File: config.mk
export PLATFORM = asap7
export DESIGN_NAME = axis_accum_bcd
export DESIGN_NICKNAME = d
export VERILOG_FILES = /design/src/rtl/axis_accum_bcd.sv
export SDC_FILE = /design/constraint.sdc
export NUM_CORES = 1
export LEC_CHECK = 0
export ABC_CLOCK_PERIOD_IN_PS = 220
export BUFFER_PORTS_ARGS = -buffer_cell BUFx2_ASAP7_75t_R
export CORE_MARGIN = 1
export CORE_UTILIZATION = 55
export CORNER = BC
export CTS_CLUSTER_DIAMETER = 25
export CTS_CLUSTER_SIZE = 25
export DETAILED_ROUTE_END_ITERATION = 8
export GPL_ROUTABILITY_DRIVEN = 0
export HOLD_SLACK_MARGIN = 10.0
export PLACE_DENSITY = 0.78
export SKIP_CTS_REPAIR_TIMING = 1
export SYNTH_ARGS = -nofsm -noshare
export SYNTH_HDL_FRONTEND = slang
export SYNTH_SLANG_ARGS = --single-unit
File: constraint.sdc
# times in ps, capacitances in fF
create_clock -name clk -period 220 [get_ports clk]
set_input_delay 44 -clock clk [delete_from_list [all_inputs] [get_ports clk]]
set_output_delay 44 -clock clk [all_outputs]
set_load 0.5 [all_outputs]
File: src/rtl/axis_accum_bcd.sv
// AXI-Stream packet accumulator: sums the beats of each packet, then converts
// the total to packed BCD with a serial double-dabble engine.
module axis_accum_bcd #(
    parameter int W        = 3,
    parameter int SUM_W    = 7,
    parameter int DIGITS   = 2,
    parameter int SATURATE = 0
) (
    input  logic                  clk,
    input  logic                  rst,
    input  logic                  s_valid,
    output logic                  s_ready,
    input  logic [W-1:0]          s_data,
    input  logic                  s_last,
    output logic                  m_valid,
    input  logic                  m_ready,
    output logic [SUM_W-1:0]      m_sum,
    output logic [4*DIGITS-1:0]   m_bcd,
    output logic                  m_sum_ovf,
    output logic                  m_bcd_ovf,
    output logic [SUM_W-1:0]      acc_sum
);

    typedef enum logic [1:0] {ACC, CONV, OUT} state_t;

    localparam int CW = $clog2(SUM_W + 1);
    localparam logic [63:0] BCD_MAX = 64'(10 ** DIGITS - 1);

    state_t              state;
    logic [CW-1:0]       cnt;
    logic [SUM_W-1:0]    bits;
    logic [4*DIGITS-1:0] bcd;
    logic                ovf;

    logic [SUM_W:0]      sum_ext;
    logic [SUM_W-1:0]    sum_next;
    logic                ovf_next;
    logic [4*DIGITS-1:0] bcd_adj;
    logic [4*DIGITS-1:0] bcd_shift;
    logic                fire;

    assign fire = s_valid && s_ready;

    always_comb begin
        sum_ext  = {1'b0, acc_sum} + {{(SUM_W + 1 - W){1'b0}}, s_data};
        sum_next = sum_ext[SUM_W-1:0];
        if (sum_ext[SUM_W] && (SATURATE != 0))
            sum_next = '1;
        ovf_next = ovf | sum_ext[SUM_W];
    end

    // Add-3 correction per digit; the top digit's carry-out falls off on shift
    always_comb begin
        bcd_adj = bcd;
        for (int k = 0; k < DIGITS; k++) begin
            if (bcd[4*k +: 4] >= 4'd5)
                bcd_adj[4*k +: 4] = bcd[4*k +: 4] + 4'd3;
        end
        bcd_shift = {bcd_adj[4*DIGITS-2:0], bits[SUM_W-1]};
    end

    always_ff @(posedge clk) begin
        if (rst) begin
            state     <= ACC;
            s_ready   <= 1'b0;
            m_valid   <= 1'b0;
            m_sum     <= '0;
            m_bcd     <= '0;
            m_sum_ovf <= 1'b0;
            m_bcd_ovf <= 1'b0;
            acc_sum   <= '0;
            ovf       <= 1'b0;
            cnt       <= '0;
            bits      <= '0;
            bcd       <= '0;
        end else begin
            unique case (state)
                ACC: begin
                    s_ready <= 1'b1;
                    if (fire) begin
                        acc_sum <= sum_next;
                        ovf     <= ovf_next;
                        if (s_last) begin
                            m_sum     <= sum_next;
                            m_sum_ovf <= ovf_next;
                            m_bcd_ovf <= 64'(sum_next) > BCD_MAX;
                            acc_sum   <= '0;
                            ovf       <= 1'b0;
                            bits      <= sum_next;
                            bcd       <= '0;
                            cnt       <= '0;
                            s_ready   <= 1'b0;
                            state     <= CONV;
                        end
                    end
                end
                CONV: begin
                    if (cnt == CW'(SUM_W)) begin
                        m_bcd   <= bcd;
                        m_valid <= 1'b1;
                        state   <= OUT;
                    end else begin
                        bcd  <= bcd_shift;
                        bits <= bits << 1;
                        cnt  <= cnt + 1'b1;
                    end
                end
                OUT: begin
                    if (m_ready) begin
                        m_valid <= 1'b0;
                        s_ready <= 1'b1;
                        state   <= ACC;
                    end
                end
                default: state <= ACC;
            endcase
        end
    end

endmodule
After elaboration in Yosys (flattened, before gate mapping). Cells that the tools add are included.

Bits in registers: 47. Bits in latches: 0. RAM bits: 0. Memory bits (read-only): 0. Bits of input ports: 8. Output and inout port bits: 26. Word-level logic and storage cells: 68. Memories: 0.

$add $sub $neg: 4. Multiply operators: 0. Div/mod/pow operators: 0. $lt $le $gt $ge: 3. Eq/ne operators: 8. Shifts and indexed selects: 0. Multiplexer cells: 28. Bitwise operators: 1. Reductions and logical operators: 12.

Operator list (count): $mux 7 (4); $mux 8 (3); $pmux 8 s2 (1); $pmux 7 s2 (1); $mux 3 (4); $ne 2x2->1 const B (5); $add 7x3->8 (1); $ge 4x3->1 const B (2); $mux 2 (4); $reduce_and 4->1 (2); $gt 7x7->1 const B (1); $mux 1 (6); $pmux 2 s3 (1); $pmux 3 s2 (1); $reduce_and 2->1 (3); $reduce_and 3->1 (2); $reduce_bool 2->1 (3); $add 4x2->4 const B (1); $mux 4 (1); $pmux 1 s2 (2); $add 3x1->3 const B (1); $add 3x2->3 const B (1); $eq 3x3->1 const B (1); $eq 2x1->1 const B (1); other kinds (4) (4).

Longest topological paths before layout. Gate-level depths: netlist (run 1).

Depth after elaboration: 4. Depth in mapped cells: 8. Depth with buffers taken out: 8.

Least setup slack after synthesis (run 1). No wires, ideal clock.

Path kind: register to register. Start point: register acc_sum[0]. End point: register bits[2]. Setup time: 15.2 ps. Arrival: 186.9 ps. Required time: 204.8 ps. Setup slack: 17.9 ps. Cell stages (with the launch flop): 9. Path buffers: 0. Clock period less this slack: 202.1 ps. Cells stage by stage: DFFHQNx1 -> INVx1 -> NAND2x1 -> FAx1 -> XNOR2x2 -> XNOR2x2 -> AO221x1 -> OA21x2 -> NOR2x1.

Cells in the longest elaborated chain, start to end: 4.

Ends and longest elaborated chain: start, declared (line 21) `output logic [SUM_W-1:0] acc_sum`; start signal, assigned (line 81) `acc_sum <= sum_next;`; $add 7x3->8 (line 45) `sum_ext = {1'b0, acc_sum} + {{(SUM_W + 1 - W){1'b0}}, s_data};`; $mux 7 (line 83) `if (s_last) begin`; $mux 7 (line 80) `if (fire) begin`; $pmux 7 s2 (line 77) `unique case (state)`; end signal, assigned (line 89) `bits <= sum_next;`; end signal, assigned (line 104) `bits <= bits << 1;`; end, declared (line 31) `logic [SUM_W-1:0] bits;`.

Every way passes these cells. The select of a mux whose other input is x is not followed. A chain may end at the register's enable or synchronous reset.

Worst setup path after layout (run 1).
Start point: register state[0]. End point: register bits[3].

Cells in the longest elaborated chain, start to end: 3. Elaborated cells between the ends (all ways): 8. Classes of those cells: eq/ne (4); mux (1); reduce/logical (3).

Ends and longest elaborated chain: start, declared (line 29) `state_t state;`; start signal, assigned (line 64) `state <= ACC;`; start signal, assigned (line 93) `state <= CONV;`; start signal, assigned (line 101) `state <= OUT;`; $eq 2x1->1 or $logic_not 2->1 (tied branches) (line 77); $ne 2x2->1 (no line) or $reduce_bool 2->1 (tied branches); $reduce_and 4->1 (no line).

Parallel ways exist; a longest one is shown, timed or not.

==> impl_results.md, run 1 <==
* Syn_area_per_cell at between 0.1 and 0.15 um^2
* Ports at 34
* Slew headroom at 0.717
* Register share of total power at 0.567
* Synthesized Nets at ~290
* Final Cell Area at about 40 um^2
* Worst min path class: in -> reg
* Worst Tran Pin Value at around 90 ps
* Final ANT Viol Nets at 0
* Fin Clk Skew at roughly 4.7 ps
* Register clock-pin slew on the reported worst setup and hold paths at around 31 ps
* Num rows at 29
* Mapped cell area at between 30 and 40 um^2
* Buf/Inv on CP at 1
* DRC viols at 0
* Global Route Usage Sum at 0.0746
* H-tree depth at 2
* GRT overflow at 0
* RSZ-0062 raised after global routing: no
* Clock Sinks at between 40 and 50
* Number of max-cap violations at 0
* CP cell instances: INVx2 > OR5x2 > NAND2x2 > OAI21x1 > AO21x1 > OA211x2
* Net switching power at between 0.00015 and 0.0002 W
* PwrDens at between 10000 and 15000 mW/mm^2
* Leak pwr at roughly 26 nW
* Adder-cell share of the synthesized area at 0.00572
* WP data arrival at ~250 ps
* Top_reg_cell synth: DFFHQNx1
* CTS tree: done
* RR Startpoint: state[0]$_SDFFE_PP0P_
* Slew Limit Fails at 0
* Main combinational cell family by area after synthesis: simple AND/OR/NAND/NOR gates
* Clock tree buffer depth at 2
* Simple-gate share of the synthesized area at 0.248
* Switch share at 0.258
* Yosys reg bits at 47
* N_diodes at 0
* Critical-path top delay cell: DFFHQNx1
* Worst setup SP type: flip-flop
* Total CTS buffers at 5
* Initial Utilization at 0.571
* Global-route wire length before repair at between 900 and 1000 um
* Top Family by Delay on Critical Path: simple AND/OR/NAND/NOR gates
* Core box area at roughly 63 um^2
* Synth unique cells at 38
* Comb power frac at 0.125
* Via count of the routed design at 2392
* Final Util at 0.635
* P_int at between 0.0004 and 0.0005 W
* Fmax at a little under 5000 MHz
* Worst EP required at between 200 and 300 ps
* Kind of critical path: reg -> reg
* Setup ws final at approximately 12 ps
* Die Area at roughly 100 um^2
* Clock insertion delay at the later pin of the skew report at around 43 ps
* Peak supply drop at roughly 0.0034 V
* Root Buffer: BUFx2
* Fin crit share at 0.943
* Xor/xnor cell area share of the yosys netlist at 0.0278
* Slowest stage delay, CP at 53 ps
* Worst Hold Launch: m_ready
* DR pass1 iterations at 6
* Post-Place Setup Slack at roughly 7 ps
* Final hold violations at 0
* Via/cell ratio at between 6 and 7
* Area growth, synth to finish at 11.3%
* Mapped Cells at 279
* Min Tclk post-route at just over 200 ps
* Post-synthesis compound-gate area fraction at 0.242
* Status: complete, no violations
* Number of global-route vias before repair at about 2200
* HPWL after detailed placement at between 400 and 500 um
* Most frequent cells in the layout: DFFHQNx1 (47), BUFx2 (38), INVx1 (35)
* Crit path launch: state[0]$_SDFFE_PP0P_
* Post-synthesis sequential area ratio at 0.384
* Power share of the clock group at 0.307
* Die width at 10.1 um
* IO Port Bufs at 33
* Leading cell type in the layout, fill and taps excluded: DFFHQNx1
* Post-Route Setup TNS at 0 ps
* Nets at around 320
* Final setup violation count at 0
* Chip Height at 10.1 um
* Final WL at just under 600 um
* CP Capture Type: flip-flop
* Worst Path Max Fanout at 15
* Largest net degree at the start of global routing at 29
* WL per Instance at roughly 1.6 um
* Share of layout cells above drive strength 1 at 0.390
* Syn. warnings at 1
* Synth async-reset ratio at 0
* DRT iter0 DRCs at between 40 and 50
* Cell area after placement at 39.0 um^2
logic make-up (layout without fill, tap and decap cells):
family | after synthesis | in the layout
AO/OA/AOI/OAI | 75 | 75
AND/OR/NAND/NOR | 94 | 94
buffers and inverters | 56 | 87
adder cells (fa/ha/maj) | 1 | 1
flip-flops | 47 | 47
XOR/XNOR | 6 | 6
state kept, by name, summed over array words and instances (netlist names), 2 cells and up:
| name | count |
|---|---|
| m_sum | 7 |
| bits | 7 |
| cnt | 3 |
| bcd | 8 |
| m_bcd | 8 |
| acc_sum | 7 |
| state | 2 |
layout make-up:
cell class                      instances  area (um^2)
Sequential cell                        47         13.7
Multi-Input combinational cell        176         18.7
Inverter                               37         1.68
Tap cell                               58         1.69
Timing Repair Buffer                   42         3.19
Fill cell                             343         22.8
Clock buffer                            7        0.714
Clock inverter                          1       0.0729
path summary, 6_finish.rpt:
path                                               to  slack, ps  cells past startpoint
worst max-delay path             bits[3]$_SDFFE_PP0P_         12                      6
worst min-delay path            state[1]$_SDFFE_PP0P_         22                      3
worst max register to register   bits[3]$_SDFFE_PP0P_         12                      6
worst min register to register   bits[5]$_SDFFE_PP0P_         42                      1
worst register-to-register path, delay by kind of cell, from the launching register on:
| kind | cells | stage delay (ps) |
|---|---|---|
| compound gates | 3 | 56 |
| flops | 1 | 53 |
| buf+inv | 1 | 18 |
| simple gates | 2 | 81 |
synth_stat cells (3+ instances only):
master / count / area share
AND3x1: 4 / 0.0098
DFFHQNx1: 47 / 0.38
BUFx6f: 3 / 0.012
OR2x2: 4 / 0.0098
AO21x1: 11 / 0.027
OR3x1: 17 / 0.042
NAND2x1: 28 / 0.069
AOI21x1: 5 / 0.016
BUFx2: 14 / 0.029
OAI21x1: 4 / 0.013
AND2x2: 14 / 0.034
OA21x2: 21 / 0.060
XNOR2x2: 4 / 0.018
OR4x1: 4 / 0.011
INVx1: 35 / 0.043
OAI22x1: 9 / 0.037
OA211x2: 18 / 0.059
NOR2x1: 12 / 0.029
metrics by stage:
step           hold slack, ps  total power [W]  cells
6_report                 22.3         0.000591    368
5_1_grt                  20.5         0.000607    368
4_1_cts                  21.3         0.000593    368
3_5_place_dp             40.1         0.000422    360
3_3_place_gp             39.3         0.000421    360
2_1_floorplan            38.2         0.000409    279
power by group through the flow:
stage	sequential (W)	clock, W	combinational [W]
4_1_cts	0.000335	0.000184	0.0000743
2_1_floorplan	0.000347	0	0.0000620
5_1_grt	0.000336	0.000193	0.0000776
6_report	0.000335	0.000182	0.0000741
3_3_place_gp	0.000348	0	0.0000737
3_5_place_dp	0.000348	0	0.0000740
per-layer routing:
metal / wire length [um] / GRT usage / vias to the layer above
M4: 47 / 0.0268 / 26
M1: - / - / 988
M5: 21 / 0.0232 / 0
M6: 0 / 0 / 0
M2: 240 / 0.176 / 1280
M3: 267 / 0.139 / 98
M7: 0 / 0 / -
Note: power is estimated with default switching activity, not from simulation.
==> inputs of run 2 (changes only) <==
==> constraint.sdc (replaced) <==
# times in ps, capacitances in fF
create_clock -name clk -period 220 [get_ports clk]
set_input_delay 11 -clock clk [delete_from_list [all_inputs] [get_ports clk]]
set_output_delay 11 -clock clk [all_outputs]
set_load 0.5 [all_outputs]
==> impl_results.md, run 2 (synthesis results as in run 1) <==
* Slew headroom at 0.596 (-0.121)
* Fin crit share at 0.953 (+0.00998)
* Most frequent cells in the layout: DFFHQNx1 (47), BUFx2 (47), INVx1 (35)
* Worst Path Max Fanout at 16 (+1)
* IO Port Bufs at 33 (unchanged)
* Final ANT Viol Nets at 0 (unchanged)
* Final WL at 616 um (+6.8%)
* GRT overflow at 0 (unchanged)
* Kind of critical path: reg -> reg
* M4 GRT Util at 0.0268 (unchanged)
* DRC viols at 0 (unchanged)
* Most used routing layer: M2
* Chip Height at 10.1 um (unchanged)
* Global Route Usage Sum at 0.0772 (+0.00262)
* Worst EP required at 260 ps (about the same)
* Area growth, synth to finish at 13.4%
* Fmax at 4770 MHz (-1.0%)
* Fin cells at 374 (+1.6%)
* Nets at 324 (+1.9%)
* H-tree depth at 2 (unchanged)
* Core box area at 62.6 um^2 (unchanged)
* Via count of the routed design at 2464 (+3.0%)
* Register clock-pin slew on the reported worst setup and hold paths at 33 ps (+2 ps)
* PwrDens at 16000 mW/mm^2 (+7.4%)
* N_diodes at 0 (unchanged)
* Fin Clk Skew at 4.66 ps (-0.0142 ps)
* Worst min path class: in -> reg
* Via/cell ratio at 6.59 (+1.4%)
* Slew Limit Fails at 0 (unchanged)
* Status: complete, no violations
* Number of global-route vias before repair at 2287 (+1.7%)
* Largest net degree at the start of global routing at 29 (unchanged)
* GRT M3 Usage at 0.153 (+0.0145)
* Final hold violations at 0 (unchanged)
* Die Area at 101 um^2 (unchanged)
* Min Tclk post-route at 210 ps (+2.20 ps)
* Initial Utilization at 0.571 (unchanged)
* Worst Tran Pin Value at 129 ps (+38.7 ps)
* CTS tree: done
* Post-Place Setup Slack at 10.2 ps (+3.24 ps)
* WP data arrival at 250 ps (about the same)
* Final Util at 0.647 (+0.0117)
* DRT iter0 DRCs at 31 (-31%)
* Die width at 10.1 um (unchanged)
* HPWL after detailed placement at 437 um (+3.2%)
* Leak pwr at 26.6 nW (+2.2%)
* Total CTS buffers at 5 (unchanged)
* Setup ws final at 10.3 ps (-2.20 ps)
* Root Buffer: BUFx2
* Clock tree buffer depth at 2 (unchanged)
* Ports at 34 (unchanged)
* RSZ-0062 raised after global routing: no
* Clock Sinks at 47 (unchanged)
* Largest regs: bcd (8), m_bcd (8)
* Clock insertion delay at the later pin of the skew report at 42 ps (about the same)
* Peak supply drop at 0.00383 V (+13%)
* Final setup violation count at 0 (unchanged)
* Post-Route Setup TNS at 0 ps (unchanged)
* Hold WS at 13.3 ps (-9.03 ps)
* Share of layout cells above drive strength 1 at 0.402 (+0.0116)
* CP Capture Type: flip-flop
* M2 usage at 0.176 (-0.000759)
* Post-Place Cells at 358 (-0.56%)
* Worst setup SP type: flip-flop
* Global-route wire length before repair at 1010 um (+3.5%)
* DR pass1 iterations at 4 (-2)
* Number of max-cap violations at 0 (unchanged)
* Num rows at 29 (unchanged)
* WL per Instance at 1.65 um (+5.0%)
## run 2: changes by cell type in the layout (fill, tap and decap cells not counted), sizes merged
cell	delta
INV	-1
BUF	+7
## run 2: worst max-delay path: stages (launching register included)
cell,delay [ps]
DFFHQNx1,53
INVx2,17
OR5x2,50
NAND2x2,32
BUFx3,26
OAI22x1,10
AND2x2,17
## run 2: cell type report
class,count,area (um^2)
Multi-Input combinational cell,176,18.7
Sequential cell,47,13.7
Timing Repair Buffer,48,3.60
Fill cell,376,22.1
Clock buffer,8,1.11
Inverter,37,1.68
Tap cell,58,1.69
## run 2: worst paths after layout
| check | startpoint | end | slack [ps] | depth (start not counted) |
|---|---|---|---|---|
| worst max-delay path | state[0]$_SDFFE_PP0P_ | bcd[4]$_SDFFE_PP0P_ | 10 | 6 |
| worst min-delay path | m_ready | state[1]$_SDFFE_PP0P_ | 13 | 5 |
| worst max register to register | state[0]$_SDFFE_PP0P_ | bcd[4]$_SDFFE_PP0P_ | 10 | 6 |
| worst min register to register | bits[5]$_SDFFE_PP0P_ | bits[5]$_SDFFE_PP0P_ | 42 | 1 |
## run 2: through the flow
step / instance area [um^2] / total power [W]
6_report: 40.5 / 0.000646
3_3_place_gp: 38.8 / 0.000420
3_5_place_dp: 38.8 / 0.000420
4_1_cts: 39.9 / 0.000646
5_1_grt: 40.5 / 0.000660
2_1_floorplan: 35.7 / 0.000409
## run 2: power breakdown
part,total [W],switching (W),internal (W)
logic,0.0000760,0.0000417,0.0000343
registers,0.000335,0.00000546,0.000330
clock network,0.000235,0.000107,0.000128
total,0.000646,0.000154,0.000492
## run 2: per-layer routing
metal	routed length, um	vias to the layer above
M2	244	1308
M4	59	26
M1	-	1000
M7	0	-
M5	20	0
M6	0	0
M3	292	130
==> inputs of run 3 (changes only) <==
Settings changed: PLACE_DENSITY 0.78 to 0.87.
==> impl_results.md, run 3 (synthesis results as in run 1) <==
* Status: complete, no violations
* Area growth, synth to finish at 13.5%
* Share of layout cells above drive strength 1 at 0.404 (+0.00189)
* Worst setup SP type: flip-flop
* Via count of the routed design at 2473 (+0.37%)
* Via/cell ratio at 6.59 (about the same)
* Peak supply drop at 0.00410 V (+7.2%)
* RR Startpoint: state[0]$_SDFFE_PP0P_
* Register clock-pin slew on the reported worst setup and hold paths at 32 ps (about the same)
* Final Cell Area at 40.5 um^2 (+0.14%)
* DR pass1 iterations at 2 (-2)
* GRT overflow at 0 (unchanged)
* Fin crit share at 0.924 (-0.0293)
* Worst R2R End: bits[3]$_SDFFE_PP0P_
* Flop2flop setup slack at 17 ps (+6 ps)
* Hold worst-path end: m_sum_ovf$_SDFFE_PP0P_
* Largest net degree at the start of global routing at 29 (unchanged)
* Total CTS buffers at 5 (unchanged)
* Clock tree buffer depth at 2 (unchanged)
* H-tree depth at 2 (unchanged)
* CP cell instances: INVx2 > OR5x2 > NAND2x2 > OAI21x1 > AO21x1 > OA211x2
* Post-Route Setup TNS at 0 ps (unchanged)
* Routed wl M3 at 281 um (-3.8%)
* Buf/Inv on CP at 1 (-1)
* R2R depth at 6 (unchanged)
* CP Capture Type: flip-flop
* Slew Limit Fails at 0 (unchanged)
* Clock insertion delay at the later pin of the skew report at 42 ps (about the same)
* Final ANT Viol Nets at 0 (unchanged)
* Initial Utilization at 0.571 (unchanged)
* Worst Path Max Fanout at 16 (unchanged)
* WL per Instance at 1.58 um (-3.8%)
* Fin Clk Skew at 5.05 ps (+0.391 ps)
* Core box area at 62.6 um^2 (unchanged)
* M2 WL at 231 um (-5.3%)
* Number of max-cap violations at 0 (unchanged)
* Final Util at 0.648 (+0.000932)
* Leading cell type in the layout, fill and taps excluded: DFFHQNx1
* Hold path cells at 4 (-1)
* Die Area at 101 um^2 (unchanged)
* Largest regs: bcd (8), m_bcd (8)
* RSZ-0062 raised after global routing: no
* Reg area at 13.7 um^2 (unchanged)
* DRC viols at 0 (unchanged)
* Fin cells at 375 (+0.27%)
* Clock Sinks at 47 (unchanged)
* Final setup violation count at 0 (unchanged)
* Top Family by Delay on Critical Path: simple AND/OR/NAND/NOR gates
* PwrDens at 15800 mW/mm^2 (-1.2%)
* Root Buffer: BUFx2
* CTS tree: done
* IO Port Bufs at 33 (unchanged)
* Min Tclk post-route at 203 ps (-6.45 ps)
* Worst Tran Pin Value at 129 ps (-0.330 ps)
* Ports at 34 (unchanged)
* Num rows at 29 (unchanged)
* Pwr Total at 0.000639 W (-1.1%)
* Post-Place Cells at 360 (+0.56%)
* Fmax at 4920 MHz (+3.2%)
* Global Route Usage Sum at 0.0752 (-0.00198)
* Leak pwr at 26.8 nW (+0.91%)
* Cell area after placement at 39.0 um^2 (+0.45%)
* Worst min path class: in -> reg
* Nets at 325 (+0.31%)
* Multi-input gate area at 18.7 um^2 (unchanged)
* WP data arrival at 243 ps (-7 ps)
* Fillers at 318 (-15%)
* Worst Hold Launch: s_last
* Routed length on M4 at 59 um (unchanged)
* Final hold violations at 0 (unchanged)
* Slowest stage delay, CP at 53 ps (about the same)
* Kind of critical path: reg -> reg
* Most frequent cells in the layout: DFFHQNx1 (47), BUFx2 (45), INVx1 (35)
* Final WL at 594 um (-3.6%)
* Die width at 10.1 um (unchanged)
* HPWL after detailed placement at 422 um (-3.3%)
* Slew headroom at 0.597 (+0.00103)
* Number of global-route vias before repair at 2260 (-1.2%)
* DRT iter0 DRCs at 83 (+170%)
* Global-route wire length before repair at 991 um (-1.7%)
* Chip Height at 10.1 um (unchanged)
* Worst EP required at 260 ps (about the same)
* Critical-path top delay cell: DFFHQNx1
* N_diodes at 0 (unchanged)
==> run 3: cell count changes in the layout (fill, tap and decap cells not counted), sizes merged <==
cell / change
BUF: +1
==> run 3: cell type report <==
| type | count | share of cell area |
|---|---|---|
| multi-input cells | 176 | 0.461 |
| flip-flops and latches | 47 | 0.338 |
| repair buffers | 49 | 0.0914 |
| well taps | 58 | 0.0417 |
| inverters | 37 | 0.0414 |
| clock buffers | 8 | 0.0263 |
==> run 3: per-layer routing <==
| layer | up-vias | share of wire | global-route usage |
|---|---|---|---|
| M7 | - | 0 | 0 |
| M3 | 147 | 0.47 | 0.142 |
| M5 | 0 | 0.037 | 0.0232 |
| M6 | 0 | 0 | 0 |
| M4 | 28 | 0.099 | 0.0239 |
| M1 | 1003 | - | - |
| M2 | 1295 | 0.39 | 0.178 |
==> run 3: worst max-delay path by stage <==
| stage | startpoint | endpoint | slack (ps) | depth (start not counted) |
|---|---|---|---|---|
| after floorplan | acc_sum[0]$_SDFFE_PP0P_ | bits[2]$_SDFFE_PP0P_ | 18 | 8 |
| after global placement | state[0]$_SDFFE_PP0P_ | bits[3]$_SDFFE_PP0P_ | 18 | 6 |
| after detailed placement | state[0]$_SDFFE_PP0P_ | bits[3]$_SDFFE_PP0P_ | 14 | 6 |
| after CTS | state[0]$_SDFFE_PP0P_ | bits[3]$_SDFFE_PP0P_ | 16 | 6 |
| after global routing | state[0]$_SDFFE_PP0P_ | bits[3]$_SDFFE_PP0P_ | 9 | 6 |
| final | state[0]$_SDFFE_PP0P_ | bits[3]$_SDFFE_PP0P_ | 17 | 6 |
==> run 3: worst reg2reg max path, stage by stage (launching register included) <==
cell and delay, ps:
DFFHQNx1 53, INVx2 17, OR5x2 47, NAND2x2 30, OAI21x1 14, AO21x1 17, OA211x2 24
==> run 3: through the flow <==
| step | setup slack, ps | hold slack (ps) |
|---|---|---|
| detailed placement | 14.1 | 34.2 |
| global route | 9.17 | 14.4 |
| floorplan | 17.9 | 18.8 |
| finish | 16.7 | 13.3 |
| CTS | 16.1 | -12.8 |
| global placement | 18.4 | 35.1 |
==> run 3: report_power, final <==
group / switching, W / total, W / internal, W
clock: 0.000105 / 0.000228 / 0.000124
sequential: 0.00000548 / 0.000335 / 0.000330
combinational: 0.0000416 / 0.0000756 / 0.0000340
